**config.mk**
```make
export PLATFORM = asap7
export DESIGN_NAME = imem_loader
export DESIGN_NICKNAME = d
export VERILOG_FILES = /design/src/rtl/imem_loader.sv
export SDC_FILE = /design/constraint.sdc
export NUM_CORES = 1
export LEC_CHECK = 0
export ABC_CLOCK_PERIOD_IN_PS = 325
export BUFFER_PORTS_ARGS = -buffer_cell BUFx4_ASAP7_75t_R
export CAP_MARGIN = 25
export CORE_MARGIN = 1.5
export CORE_UTILIZATION = 53
export CORNER = BC
export DETAILED_ROUTE_END_ITERATION = 16
export GPL_TIMING_DRIVEN = 1
export PLACE_DENSITY = 0.78
export REMOVE_ABC_BUFFERS = 1
export SLEW_MARGIN = 25
export SYNTH_ARGS = -nofsm -noshare
export SYNTH_HDL_FRONTEND = slang
export SYNTH_SLANG_ARGS = --single-unit
```
**constraint.sdc**
```tcl
# times in ps, capacitances in fF
create_clock -name clk -period 325 [get_ports clk]
set_input_delay 32.5 -clock clk [delete_from_list [all_inputs] [get_ports clk]]
set_output_delay 32.5 -clock clk [all_outputs]
set_load 10 [all_outputs]
```
**src/rtl/imem_loader.sv**
```systemverilog
// Boot-time instruction memory loader: byte stream in, 32-bit little-endian word writes out.
// Optional trailing XOR checksum of all data words when IMEM_LOADER_CHECKSUM_EN is defined.
module imem_loader #(
    parameter int          BUSWIDTH    = 32,
    parameter int          ADDRWIDTH   = 32,
    parameter int unsigned BASE_ADDR   = 0,
    parameter int unsigned ADDR_STRIDE = 4,
    parameter int unsigned MAX_WORDS   = 1024
) (
    input  logic                 clk,
    input  logic                 cpu_rstn,
    input  logic                 start,
    input  logic                 in_valid,
    output logic                 in_ready,
    input  logic [7:0]           in_data,
    output logic [ADDRWIDTH-1:0] wr_addr,
    output logic [BUSWIDTH-1:0]  wr_data,
    output logic                 wren,
    output logic [ADDRWIDTH-1:0] words_loaded,
    output logic                 busy,
    output logic                 done,
    output logic                 err,
    output logic                 core_rstn
);

    // state | meaning
    // IDLE  | waiting for the first start pulse after reset
    // HDR   | collecting the 4-byte word count
    // DATA  | collecting data words, one memory write per word
    // CSUM  | collecting the 4-byte checksum (checksum builds only)
    // DONE  | image written; core released from reset
    // ERR   | bad word count or checksum; core held in reset
`ifdef IMEM_LOADER_CHECKSUM_EN
    typedef enum logic [2:0] {S_IDLE, S_HDR, S_DATA, S_CSUM, S_DONE, S_ERR} state_t;
`else
    typedef enum logic [2:0] {S_IDLE, S_HDR, S_DATA, S_DONE, S_ERR} state_t;
`endif

    localparam logic [ADDRWIDTH-1:0] BASE   = ADDRWIDTH'(BASE_ADDR);
    localparam logic [ADDRWIDTH-1:0] STRIDE = ADDRWIDTH'(ADDR_STRIDE);

    state_t      state;
    logic [1:0]  idx;
    logic [23:0] low_bytes;
    logic [31:0] count_n;
    logic [31:0] full_word;
    logic        accept;
`ifdef IMEM_LOADER_CHECKSUM_EN
    logic [31:0] csum;
`endif

    // The fourth byte completes the word combinationally so it can be acted on at its own handshake.
    assign full_word = {in_data, low_bytes};
    assign accept    = in_valid && in_ready;

    always_ff @(posedge clk or negedge cpu_rstn) begin
        if (!cpu_rstn) begin
            state        <= S_IDLE;
            idx          <= 2'd0;
            low_bytes    <= 24'd0;
            count_n      <= 32'd0;
            in_ready     <= 1'b0;
            wren         <= 1'b0;
            wr_addr      <= BASE;
            wr_data      <= '0;
            words_loaded <= '0;
            busy         <= 1'b0;
            done         <= 1'b0;
            err          <= 1'b0;
            core_rstn    <= 1'b0;
`ifdef IMEM_LOADER_CHECKSUM_EN
            csum         <= 32'd0;
`endif
        end else begin
            wren <= 1'b0;
            case (state)
                S_IDLE, S_DONE, S_ERR: begin
                    if (start) begin
                        state        <= S_HDR;
                        idx          <= 2'd0;
                        in_ready     <= 1'b1;
                        wr_addr      <= BASE;
                        words_loaded <= '0;
                        busy         <= 1'b1;
                        done         <= 1'b0;
                        err          <= 1'b0;
                        core_rstn    <= 1'b0;
`ifdef IMEM_LOADER_CHECKSUM_EN
                        csum         <= 32'd0;
`endif
                    end else if (state == S_DONE) begin
                        // Entering DONE coincides with the last wren, so this rises one cycle later.
                        core_rstn <= 1'b1;
                    end
                end
                S_HDR: begin
                    if (accept) begin
                        idx <= idx + 2'd1;
                        if (idx != 2'd3) begin
                            low_bytes[8*idx +: 8] <= in_data;
                        end else begin
                            count_n <= full_word;
                            if (full_word > 32'(MAX_WORDS)) begin
                                state    <= S_ERR;
                                busy     <= 1'b0;
                                err      <= 1'b1;
                                in_ready <= 1'b0;
                            end else if (full_word == 32'd0) begin
`ifdef IMEM_LOADER_CHECKSUM_EN
                                state    <= S_CSUM;
`else
                                state    <= S_DONE;
                                busy     <= 1'b0;
                                done     <= 1'b1;
                                in_ready <= 1'b0;
`endif
                            end else begin
                                state <= S_DATA;
                            end
                        end
                    end
                end
                S_DATA: begin
                    if (accept) begin
                        idx <= idx + 2'd1;
                        if (idx != 2'd3) begin
                            low_bytes[8*idx +: 8] <= in_data;
                        end else begin
                            wren         <= 1'b1;
                            wr_data      <= BUSWIDTH'(full_word);
                            wr_addr      <= BASE + words_loaded * STRIDE;
                            words_loaded <= words_loaded + 1'b1;
`ifdef IMEM_LOADER_CHECKSUM_EN
                            csum         <= csum ^ full_word;
`endif
                            if (32'(words_loaded + 1'b1) == count_n) begin
`ifdef IMEM_LOADER_CHECKSUM_EN
                                state    <= S_CSUM;
`else
                                state    <= S_DONE;
                                busy     <= 1'b0;
                                done     <= 1'b1;
                                in_ready <= 1'b0;
`endif
                            end
                        end
                    end
                end
`ifdef IMEM_LOADER_CHECKSUM_EN
                S_CSUM: begin
                    if (accept) begin
                        idx <= idx + 2'd1;
                        if (idx != 2'd3) begin
                            low_bytes[8*idx +: 8] <= in_data;
                        end else begin
                            busy     <= 1'b0;
                            in_ready <= 1'b0;
                            if (full_word == csum) begin
                                state <= S_DONE;
                                done  <= 1'b1;
                            end else begin
                                state <= S_ERR;
                                err   <= 1'b1;
                            end
                        end
                    end
                end
`endif
                default: state <= S_IDLE;
            endcase
        end
    end

endmodule

```
==> impl_metrics.py, run 1 <==
metrics = {
    "routing": {
        "dr.pass1.iters": 4,
        "dr.first_iter.drc_count": 209,
        "num_vias": 9126,
        "wirelength_mm": 2.67,
        "detail_route.wl_per_cell_um": 2.06,
        "antenna_left": 0,
        "drc": 0,
        "via_per_inst": 7.03,
    },
    "critical_path": {
        "crit_path_top_delay_cell": "OR4x2",
        "critical_path_buf_inv_count": 1,
        "crit_type": "reg -> reg",
        "path_delay_family": "simple AND/OR/NAND/NOR gates",
        "cp_max_fo": 7,
        "crit_path_start_kind": "register",
        "crit_arrival_ps": 367,
        "cpPeakStageDelay_ps": 44,
        "reg2reg_from": "words_loaded[4]",
        "cp-end-kind": "register",
        "required_ps": 375,
        "r2r-end": "busy",
        "cp_common_cell": "OR5x1",
        "ff2ff_setup_slack_ps": 8,
        "reg2reg_depth": 10,
        "critical_path.cell_chain": "OR5x1, OR4x2, BUFx4f, OAI21x1, AOI21x1, OR5x1, OR5x1, OR5x1, NAND2x1, OA21x2",
        "crit_start": "words_loaded[4]",
    },
    "timing": {
        "setup-tns-final_ps": 0,
        "worst_slew_pin_slew_ps": 166,
        "fin_hold_ws_ps": -2.45,
        "fmax_ghz": 3.15,
        "period_needed_ps": 317,
        "timing.final.crit_share": 0.977,
        "setup_viol": 0,
        "skew_ps": 4.81,
        "fin_ws_ps": 7.58,
        "maxSlewViolCount": 0,
        "rsz0062_at_grt": "false",
        "hold_viol_final": 3,
        "slew-limit-headroom": 0.480,
    },
    "cts": {
        "clk_pin_slew_ps": 14,
        "tritoncts": "done",
        "clock_latency_ps": 64,
        "htreeDepth": 4,
        "clock_path_buffers": 2,
        "root_buffer": "BUFx4",
        "numCtsBuffers": 17,
        "cts_sinks": 160,
    },
    "synth": {
        "syn_area_um2": 125,
        "seq_area_frac_synth": 0.484,
        "syn_avg_cell_area_um2": 0.142,
        "ys_ff_latch": 160,
        "ys.flop_type": "DFFASRHQNx1",
        "yosys_warnings": 1,
        "syn_inst": 880,
        "synthArstFlopShare": 1.00,
        "ys_types": 36,
    },
    "floorplan": {
        "die_h_um": 18.4,
        "die_area_um2": 338,
        "row_count": 56,
        "dieWidth_um": 18.4,
        "core_area_um2": 232,
        "start_util": 0.541,
        "top_level_ports": 114,
    },
    "run_status": {
        "status": "complete, but fails checks",
        "violations": "negative hold slack",
    },
    "power_and_ir_drop": {
        "ir_worst_vdd_v": 0.00674,
        "power_leakage_nw": 84.6,
        "power_density_mw_per_mm2": 20400,
        "p_total_mw": 3.13,
    },
    "placed_design": {
        "place_ws_ps": 4.36,
        "dp_hpwl_mm": 1.95,
        "port_buffers": 111,
        "routabilityCongestion": 0.575,
        "dpl-instance-area_um2": 147,
        "dp.cells": 1251,
    },
    "finish": {
        "stdcell_count": 1298,
        "antenna_cells": 0,
        "stdcell_area_um2": 154,
        "finalNetCount": 1186,
        "multi_input_area_um2": 54.6,
        "fin_util": 0.664,
        "final_cell_mix": "DFFASRHQNx1, TIEHIx1, INVx1",
        "area_delta_synth_final_pct": 22.8,
        "ff_latch_area_um2": 60.7,
        "fillerInstances": 1212,
        "drive_gt1_frac": 0.298,
    },
    "hold_path": {
        "min_path_type": "in -> async",
    },
    "grt": {
        "grt_first_pass_wirelength_mm": 4.25,
        "grtUsageTotal": 0.0951,
        "grt_max_degree": 68,
        "grt_pass1_vias": 8165,
        "grt_overflow": 0,
    },
    "flow_run": {
        "max_cap_viol_count": 0,
    },
}
==> how the worst max path moves through the flow <==
stage	to	depth (start not counted)
floorplan	words_loaded[2]	7
finish	busy	10
global route	busy	10
detailed placement	busy	10
global placement	busy	9
CTS	busy	9
==> per-layer routing <==
metal | GRT usage | share of wire | wire length [um]
M2 | 0.226 | 0.36 | 954
M3 | 0.187 | 0.49 | 1320
M4 | 0.0306 | 0.12 | 324
M5 | 0.0229 | 0.028 | 76
M6 | 0 | 0 | 0
M7 | 0 | 0 | 0
==> power breakdown <==
| group | switching, mW | total (mW) | internal (mW) |
|---|---|---|---|
| Combinational | 0.718 | 1.33 | 0.612 |
| Sequential | 0.208 | 1.11 | 0.902 |
| Clock | 0.315 | 0.693 | 0.378 |
==> registers in the layout (all words and copies together) (netlist names) <==
register	count
done	1
state	3
idx	2
count_n	32
err	1
words_loaded	32
core_rstn	1
wr_addr	30
wren	1
low_bytes	24
busy	1
wr_data	32
==> cell usage after synthesis (2+ instances only) <==
cell type	number	area share
DFFASRHQNx1	160	0.48
INVx1	119	0.042
AO21x1	87	0.061
OR3x1	60	0.042
BUFx2	57	0.033
NOR2x1	50	0.035
OA21x2	49	0.040
OAI21x1	47	0.044
NAND2x1	45	0.031
AND2x2	37	0.026
AOI21x1	24	0.022
XNOR2x2	20	0.026
AND3x1	17	0.012
OR4x1	16	0.013
OR2x2	15	0.010
XOR2x2	15	0.019
OR5x1	12	0.011
AND4x1	11	0.0090
AO32x1	8	0.0074
NOR3x1	6	0.0077
BUFx3	3	0.0021
BUFx6f	3	0.0035
OAI22x1	3	0.0035
AND5x1	2	0.0019
AO22x1	2	0.0021
OR4x2	2	0.0019
==> area by class of cell <==
| class | count | share of cell area |
|---|---|---|
| Sequential cell | 160 | 0.394 |
| Multi-Input combinational cell | 536 | 0.355 |
| Timing Repair Buffer | 178 | 0.112 |
| Tie cell | 162 | 0.0460 |
| Inverter | 119 | 0.0340 |
| Clock buffer | 20 | 0.0264 |
| Tap cell | 112 | 0.0212 |
| Clock inverter | 11 | 0.0114 |
==> cell families (layout without fill, tap and decap cells) <==
logic type / after synthesis / count (layout) / share of synthesized area
flip-flops: 160 / 160 / 0.484
XOR/XNOR: 36 / 36 / 0.0462
AND/OR/NAND/NOR: 274 / 275 / 0.202
AO/OA/AOI/OAI: 225 / 225 / 0.186
other: 2 / 162 / 0.000698
buffers and inverters: 183 / 328 / 0.0812
==> timing repair <==
item                       CTS  global route
setup endpoints to repair    0             1
setup buffers                0             5
hold endpoints to repair    73             0
resized for setup            0             2
hold buffers                10             0
Note: power is estimated with default switching activity, not from simulation.
==> run 2, diff against run 1 <==
--- a/config.mk
+++ b/config.mk
@@ -9,12 +9,12 @@
 export BUFFER_PORTS_ARGS = -buffer_cell BUFx4_ASAP7_75t_R
 export CAP_MARGIN = 25
 export CORE_MARGIN = 1.5
-export CORE_UTILIZATION = 53
+export CORE_UTILIZATION = 40
 export CORNER = BC
 export DETAILED_ROUTE_END_ITERATION = 16
 export GPL_TIMING_DRIVEN = 1
-export PLACE_DENSITY = 0.78
 export REMOVE_ABC_BUFFERS = 1
+export SETUP_SLACK_MARGIN = 10.0
 export SLEW_MARGIN = 25
 export SYNTH_ARGS = -nofsm -noshare
 export SYNTH_HDL_FRONTEND = slang
==> impl_metrics.py, run 2 (same netlist as run 1, synthesis figures left out) <==
metrics = {
    "run_status": {
        "status": "finished, final reports clean",
    },
    "cts": {
        "clock_path_buffers": 2,
        "numCtsBuffers": 17,
        "root_buffer": "BUFx4",
        "cts_sinks": 160,
        "htreeDepth": 4,
        "clk_pin_slew_ps": 15,
        "clock_latency_ps": 64,
        "tritoncts": "done",
    },
    "finish": {
        "reg.largest.list": "count_n x32, words_loaded x32, wr_data x32",
        "stdcell_count": 1324,
        "drive_gt1_frac": 0.302,
        "area_delta_synth_final_pct": 23.5,
        "finalNetCount": 1194,
        "antenna_cells": 0,
        "final_cell_mix": "DFFASRHQNx1, TIEHIx1, INVx1",
    },
    "floorplan": {
        "row_count": 65,
        "die_h_um": 20.7,
        "start_util": 0.405,
        "core_area_um2": 310,
        "dieWidth_um": 20.7,
        "die_area_um2": 429,
        "top_level_ports": 114,
    },
    "critical_path": {
        "crit_type": "reg -> reg",
        "cp_max_fo": 6,
        "crit_path_top_delay_cell": "DFFASRHQNx1",
        "path_delay_family": "simple AND/OR/NAND/NOR gates",
        "crit_path_start_kind": "register",
        "critical_path_buf_inv_count": 1,
        "critical_path.cell_chain": "BUFx3, OR4x1, OR4x1, XNOR2x2, AND2x2, OR5x1, OR5x1, OR5x1, NAND2x1, OA21x2",
        "reg2reg_from": "words_loaded[2]",
        "crit_start": "words_loaded[2]",
        "cp_common_cell": "OR5x1",
        "cp-end-kind": "register",
        "required_ps": 374,
        "crit_arrival_ps": 368,
        "cpPeakStageDelay_ps": 44,
    },
    "routing": {
        "wl_m4_um": 219,
        "antenna_left": 0,
        "wirelength_mm": 2.90,
        "dr.pass1.iters": 4,
        "via_per_inst": 6.83,
        "drc": 0,
        "detail_route.wl_per_cell_um": 2.19,
        "dr_wl_m3_mm": 1.40,
        "dr.first_iter.drc_count": 257,
        "wl_m2_mm": 1.23,
        "num_vias": 9043,
    },
    "timing": {
        "hold_viol_final": 0,
        "timing.final.crit_share": 0.981,
        "fmax_ghz": 3.14,
        "skew_ps": 4.52,
        "rsz0062_at_grt": "true",
        "worst_slew_pin_slew_ps": 165,
        "maxSlewViolCount": 0,
        "setup_viol": 0,
        "period_needed_ps": 319,
        "fin_ws_ps": 6.25,
        "fin_hold_ws_ps": 2.95,
        "slew-limit-headroom": 0.484,
    },
    "power_and_ir_drop": {
        "sw_frac_of_total": 0.400,
        "power_frac_comb": 0.428,
        "p_seq_frac": 0.354,
        "p_total_mw": 3.12,
        "p_int_mw": 1.87,
        "power_leakage_nw": 85.1,
        "ir_worst_vdd_v": 0.00612,
        "p_sw_mw": 1.25,
        "power_density_mw_per_mm2": 20200,
        "clkPwrFrac": 0.219,
    },
    "grt": {
        "grt.m2_usage": 0.201,
        "grt_first_pass_wirelength_mm": 4.49,
        "busiest_layer": "M2",
        "grt_overflow": 0,
        "grt_pass1_vias": 8090,
        "grt_max_degree": 74,
        "gr-usage-m3": 0.160,
        "m4_usage": 0.0221,
        "grtUsageTotal": 0.0818,
    },
    "placed_design": {
        "dp.cells": 1278,
        "dp_hpwl_mm": 2.07,
        "routabilityCongestion": 0.576,
        "port_buffers": 111,
        "place_ws_ps": 2.91,
    },
    "hold_path": {
        "hold_path_startpoint": "in_data[4]",
        "min_path_type": "in -> reg",
    },
    "flow_run": {
        "max_cap_viol_count": 0,
    },
}
[run 2: area by class of cell]
| cell class | instances | area [um^2] |
|---|---|---|
| Clock inverter | 12 | 1.59 |
| Sequential cell | 160 | 60.7 |
| Tap cell | 130 | 3.79 |
| Clock buffer | 19 | 3.83 |
| Timing Repair Buffer | 186 | 18.1 |
| Inverter | 119 | 5.23 |
| Fill cell | 1630 | 155 |
| Multi-Input combinational cell | 536 | 54.6 |
| Tie cell | 162 | 7.09 |
[run 2: power by group through the flow]
stage               Clock (mW)  Combinational (mW)  Sequential, mW
global placement             0                1.33            1.12
global route             0.712                1.39            1.12
floorplan                    0                1.03            1.11
finish                   0.683                1.34            1.10
detailed placement           0                1.33            1.12
CTS                      0.690                1.34            1.11
[run 2: worst min-delay path: stages]
cell	delay [ps]
BUFx2	11
BUFx4	20
AO21x1	16
[run 2: timing repair]
item / CTS / global route
setup buffers: 1 / 0
endpoints found under the hold margin: 62 / 4
resized for setup: 2 / 0
gates cloned: 1 / 0
pin swaps: 10 / 2
hold buffers: 10 / 3
setup endpoints to repair: 2 / 3
[run 2: metrics by stage]
| step | setup TNS, ps | utilization | cell area (um^2) |
|---|---|---|---|
| after global routing | 0 | 0.500 | 155 |
| final | 0 | 0.500 | 155 |
| after floorplan | -31900 | - | 127 |
| after CTS | 0 | 0.499 | 155 |
| after global placement | 0 | 0.478 | 148 |
| after detailed placement | 0 | 0.478 | 148 |
[run 2: worst paths after layout]
path                                       to  slack, ps  cells after the start
max in group asynchronous         count_n[21]        225                      3
worst max-delay path                     busy          6                     10
worst min-delay path            low_bytes[12]          3                      3
worst max register to register           busy          6                     10
min in group asynchronous                wren          4                      2
worst min register to register    count_n[17]         42                      1
[run 2: layer usage]
layer,share of wire,up-vias
M3,0.48,471
M4,0.076,78
M6,0,0
M2,0.42,5149
M5,0.019,0
M1,-,3345
M7,0,-
==> run 3, diff against run 2 <==
--- a/config.mk
+++ b/config.mk
@@ -5,14 +5,15 @@
 export SDC_FILE = /design/constraint.sdc
 export NUM_CORES = 1
 export LEC_CHECK = 0
+export ABC_AREA = 1
 export ABC_CLOCK_PERIOD_IN_PS = 325
 export BUFFER_PORTS_ARGS = -buffer_cell BUFx4_ASAP7_75t_R
 export CAP_MARGIN = 25
+export CORE_ASPECT_RATIO = 0.75
 export CORE_MARGIN = 1.5
 export CORE_UTILIZATION = 40
 export CORNER = BC
 export DETAILED_ROUTE_END_ITERATION = 16
-export GPL_TIMING_DRIVEN = 1
 export REMOVE_ABC_BUFFERS = 1
 export SETUP_SLACK_MARGIN = 10.0
 export SLEW_MARGIN = 25
==> impl_metrics.py, run 3 <==
metrics = {
    "run_status": {
        "status": "complete, but fails checks",
        "violations": "negative hold slack",
    },
    "finish": {
        "area_delta_synth_final_pct": 21.3,
        "final_cell_mix": "INVx1, DFFASRHQNx1, TIEHIx1",
        "drive_gt1_frac": 0.199,
        "antenna_cells": 0,
        "finalNetCount": 1315,
        "fillerInstances": 1828,
        "reg.largest.list": "count_n x32, words_loaded x32, wr_data x32",
        "final_common_cell": "INVx1",
        "fin_util": 0.498,
    },
    "synth": {
        "synthArstFlopShare": 1.00,
        "synthAdderAreaFrac": 0,
        "syn_avg_cell_area_um2": 0.134,
        "synth-simple-area-share": 0.268,
        "yosys_warnings": 1,
        "synth_top_area_share": 0.442,
        "seq_area_frac_synth": 0.442,
        "ys_types": 32,
        "synth_area_leaders": "DFFASRHQNx1, NOR2x1, NAND2x1, INVx1, AO21x1",
        "synth.most_common_cell": "INVx1",
        "synth.top_cells.by_count": "INVx1, DFFASRHQNx1, NOR2x1",
        "synth_top_area_cell": "DFFASRHQNx1",
        "synthXorXnorAreaFrac": 0.0294,
        "syn_area_um2": 137,
        "ys.flop_type": "DFFASRHQNx1",
        "synth_comb_area_leader": "simple AND/OR/NAND/NOR gates",
        "syn_inst": 1020,
        "synth_compound_area_frac": 0.177,
        "ys_ff_latch": 160,
    },
    "floorplan": {
        "start_util": 0.411,
        "die_h_um": 19.0,
        "dieWidth_um": 24.4,
        "core_area_um2": 334,
        "top_level_ports": 114,
        "row_count": 58,
        "die_area_um2": 464,
    },
    "critical_path": {
        "crit_arrival_ps": 348,
        "crit_path_top_delay_cell": "DFFASRHQNx1",
        "crit_type": "reg -> reg",
        "cp-end-kind": "register",
        "cp_max_fo": 5,
        "required_ps": 368,
        "cpPeakStageDelay_ps": 54,
        "critical_path.cell_chain": "NOR2x1, NAND2x1, NOR2x1, NAND2x1, NOR2x1, INVx1, NAND2x1, NAND2x1, XNOR2x2, NAND3x1, NOR2x1, AOI21x1, OAI21x1, NAND2x2",
        "crit_path_start_kind": "register",
        "ff2ff_setup_slack_ps": 21,
    },
    "routing": {
        "num_vias": 9766,
        "antenna_left": 0,
        "wirelength_mm": 3.23,
        "detail_route.wl_per_cell_um": 2.26,
        "drc": 0,
        "via_per_inst": 6.82,
        "dr.pass1.iters": 4,
        "dr.first_iter.drc_count": 212,
    },
    "placed_design": {
        "routabilityCongestion": 0.596,
        "dp_hpwl_mm": 2.46,
        "place_ws_ps": 17.2,
        "port_buffers": 111,
    },
    "grt": {
        "grtUsageTotal": 0.0850,
        "grt_first_pass_wirelength_mm": 4.94,
        "grt_max_degree": 62,
        "grt_pass1_vias": 8602,
        "grt_overflow": 0,
    },
    "cts": {
        "tritoncts": "done",
        "htreeDepth": 4,
        "root_buffer": "BUFx8",
        "clk_pin_slew_ps": 11,
        "clock_latency_ps": 61,
        "numCtsBuffers": 17,
        "cts_sinks": 160,
        "clock_path_buffers": 2,
    },
    "power_and_ir_drop": {
        "power_leakage_nw": 92.6,
        "ir_worst_vdd_v": 0.00468,
        "power_density_mw_per_mm2": 8470,
    },
    "timing": {
        "worst_slew_pin_slew_ps": 151,
        "timing.final.crit_share": 0.936,
        "fin_ws_ps": 20.7,
        "skew_ps": 5.85,
        "period_needed_ps": 304,
        "slew-limit-headroom": 0.528,
        "hold_viol_final": 3,
        "setup-tns-final_ps": 0,
        "rsz0062_at_grt": "false",
        "fmax_ghz": 3.29,
        "maxSlewViolCount": 0,
        "setup_viol": 0,
        "fin_hold_ws_ps": -3.88,
    },
    "hold_path": {
        "min_path_type": "in -> async",
    },
    "flow_run": {
        "max_cap_viol_count": 0,
    },
}
## run 3: cell count changes after synthesis, moves of 17 or more
cell / delta
AO21x1: -17
INVx1: +60
BUFx2: -18
NOR2x1: +101
NAND3x1: +19
OR3x1: -60
AND2x2: -31
AO22x1: +37
NAND2x1: +92
OA21x2: -20
AND3x1: +18
## run 3: worst max-delay path: cells and delay by family (launching register included)
family                 cells  cell delay, ps
AND/OR/NAND/NOR           10             156
flip-flops                 1              54
AO/OA/AOI/OAI              2              32
XOR/XNOR                   1              28
buffers and inverters      1              15
## run 3: kinds of logic after synthesis
family,count (synthesis)
AND/OR/NAND/NOR,383
buffers and inverters,227
AO/OA/AOI/OAI,223
flip-flops,160
XOR/XNOR,25
other,2
## run 3: power breakdown
group	internal (mW)	total [mW]	switching [mW]
logic	0.00825	0.0493	0.0410
registers	0.447	0.447	0
clock network	0.564	0.913	0.349
## run 3: what timing repair did
item,in CTS,in global routing
endpoints found under the setup margin,0,4
setup buffers,0,8
resized for setup,0,1
hold buffers,9,0
hold endpoints to repair,47,0
## run 3: path summary, 6_finish.rpt
check | startpoint | end | depth (start not counted)
worst max-delay path | words_loaded[17] | busy | 14
worst min-delay path | cpu_rstn | wr_addr[22] | 2
worst max register to register | words_loaded[17] | busy | 14
worst min register to register | err | err | 1
max in group asynchronous | cpu_rstn | count_n[27] | 3
min in group clk | in_data[2] | low_bytes[2] | 3
## run 3: through the flow
stage | power (mW) | cells | cell area [um^2] | hold slack, ps
final | 1.41 | 1432 | 166 | -3.88
after global routing | 1.45 | 1432 | 166 | 1.57
after CTS | 1.42 | 1424 | 166 | 1.59
after detailed placement | 0.504 | 1383 | 157 | 40.5
after global placement | 0.504 | 1383 | 157 | 39.8
after floorplan | 0.478 | 1139 | 141 | 15.6
## run 3: cell type report
cell class,count,area [um^2],area share
clock buffer,23,6.27,0.0377
clock inverter,9,1.27,0.00762
sequential,160,60.7,0.364
tap,116,3.38,0.0203
multi-input combinational,631,65.2,0.392
tie,162,7.09,0.0426
inverter,186,8.25,0.0496
timing repair buffer,145,14.3,0.0859
## run 3: routing by layer
layer	wire (um)	track usage
M7	0	0
M6	0	0
M5	68	0.0180
M4	324	0.0279
M3	1400	0.147
M2	1440	0.229
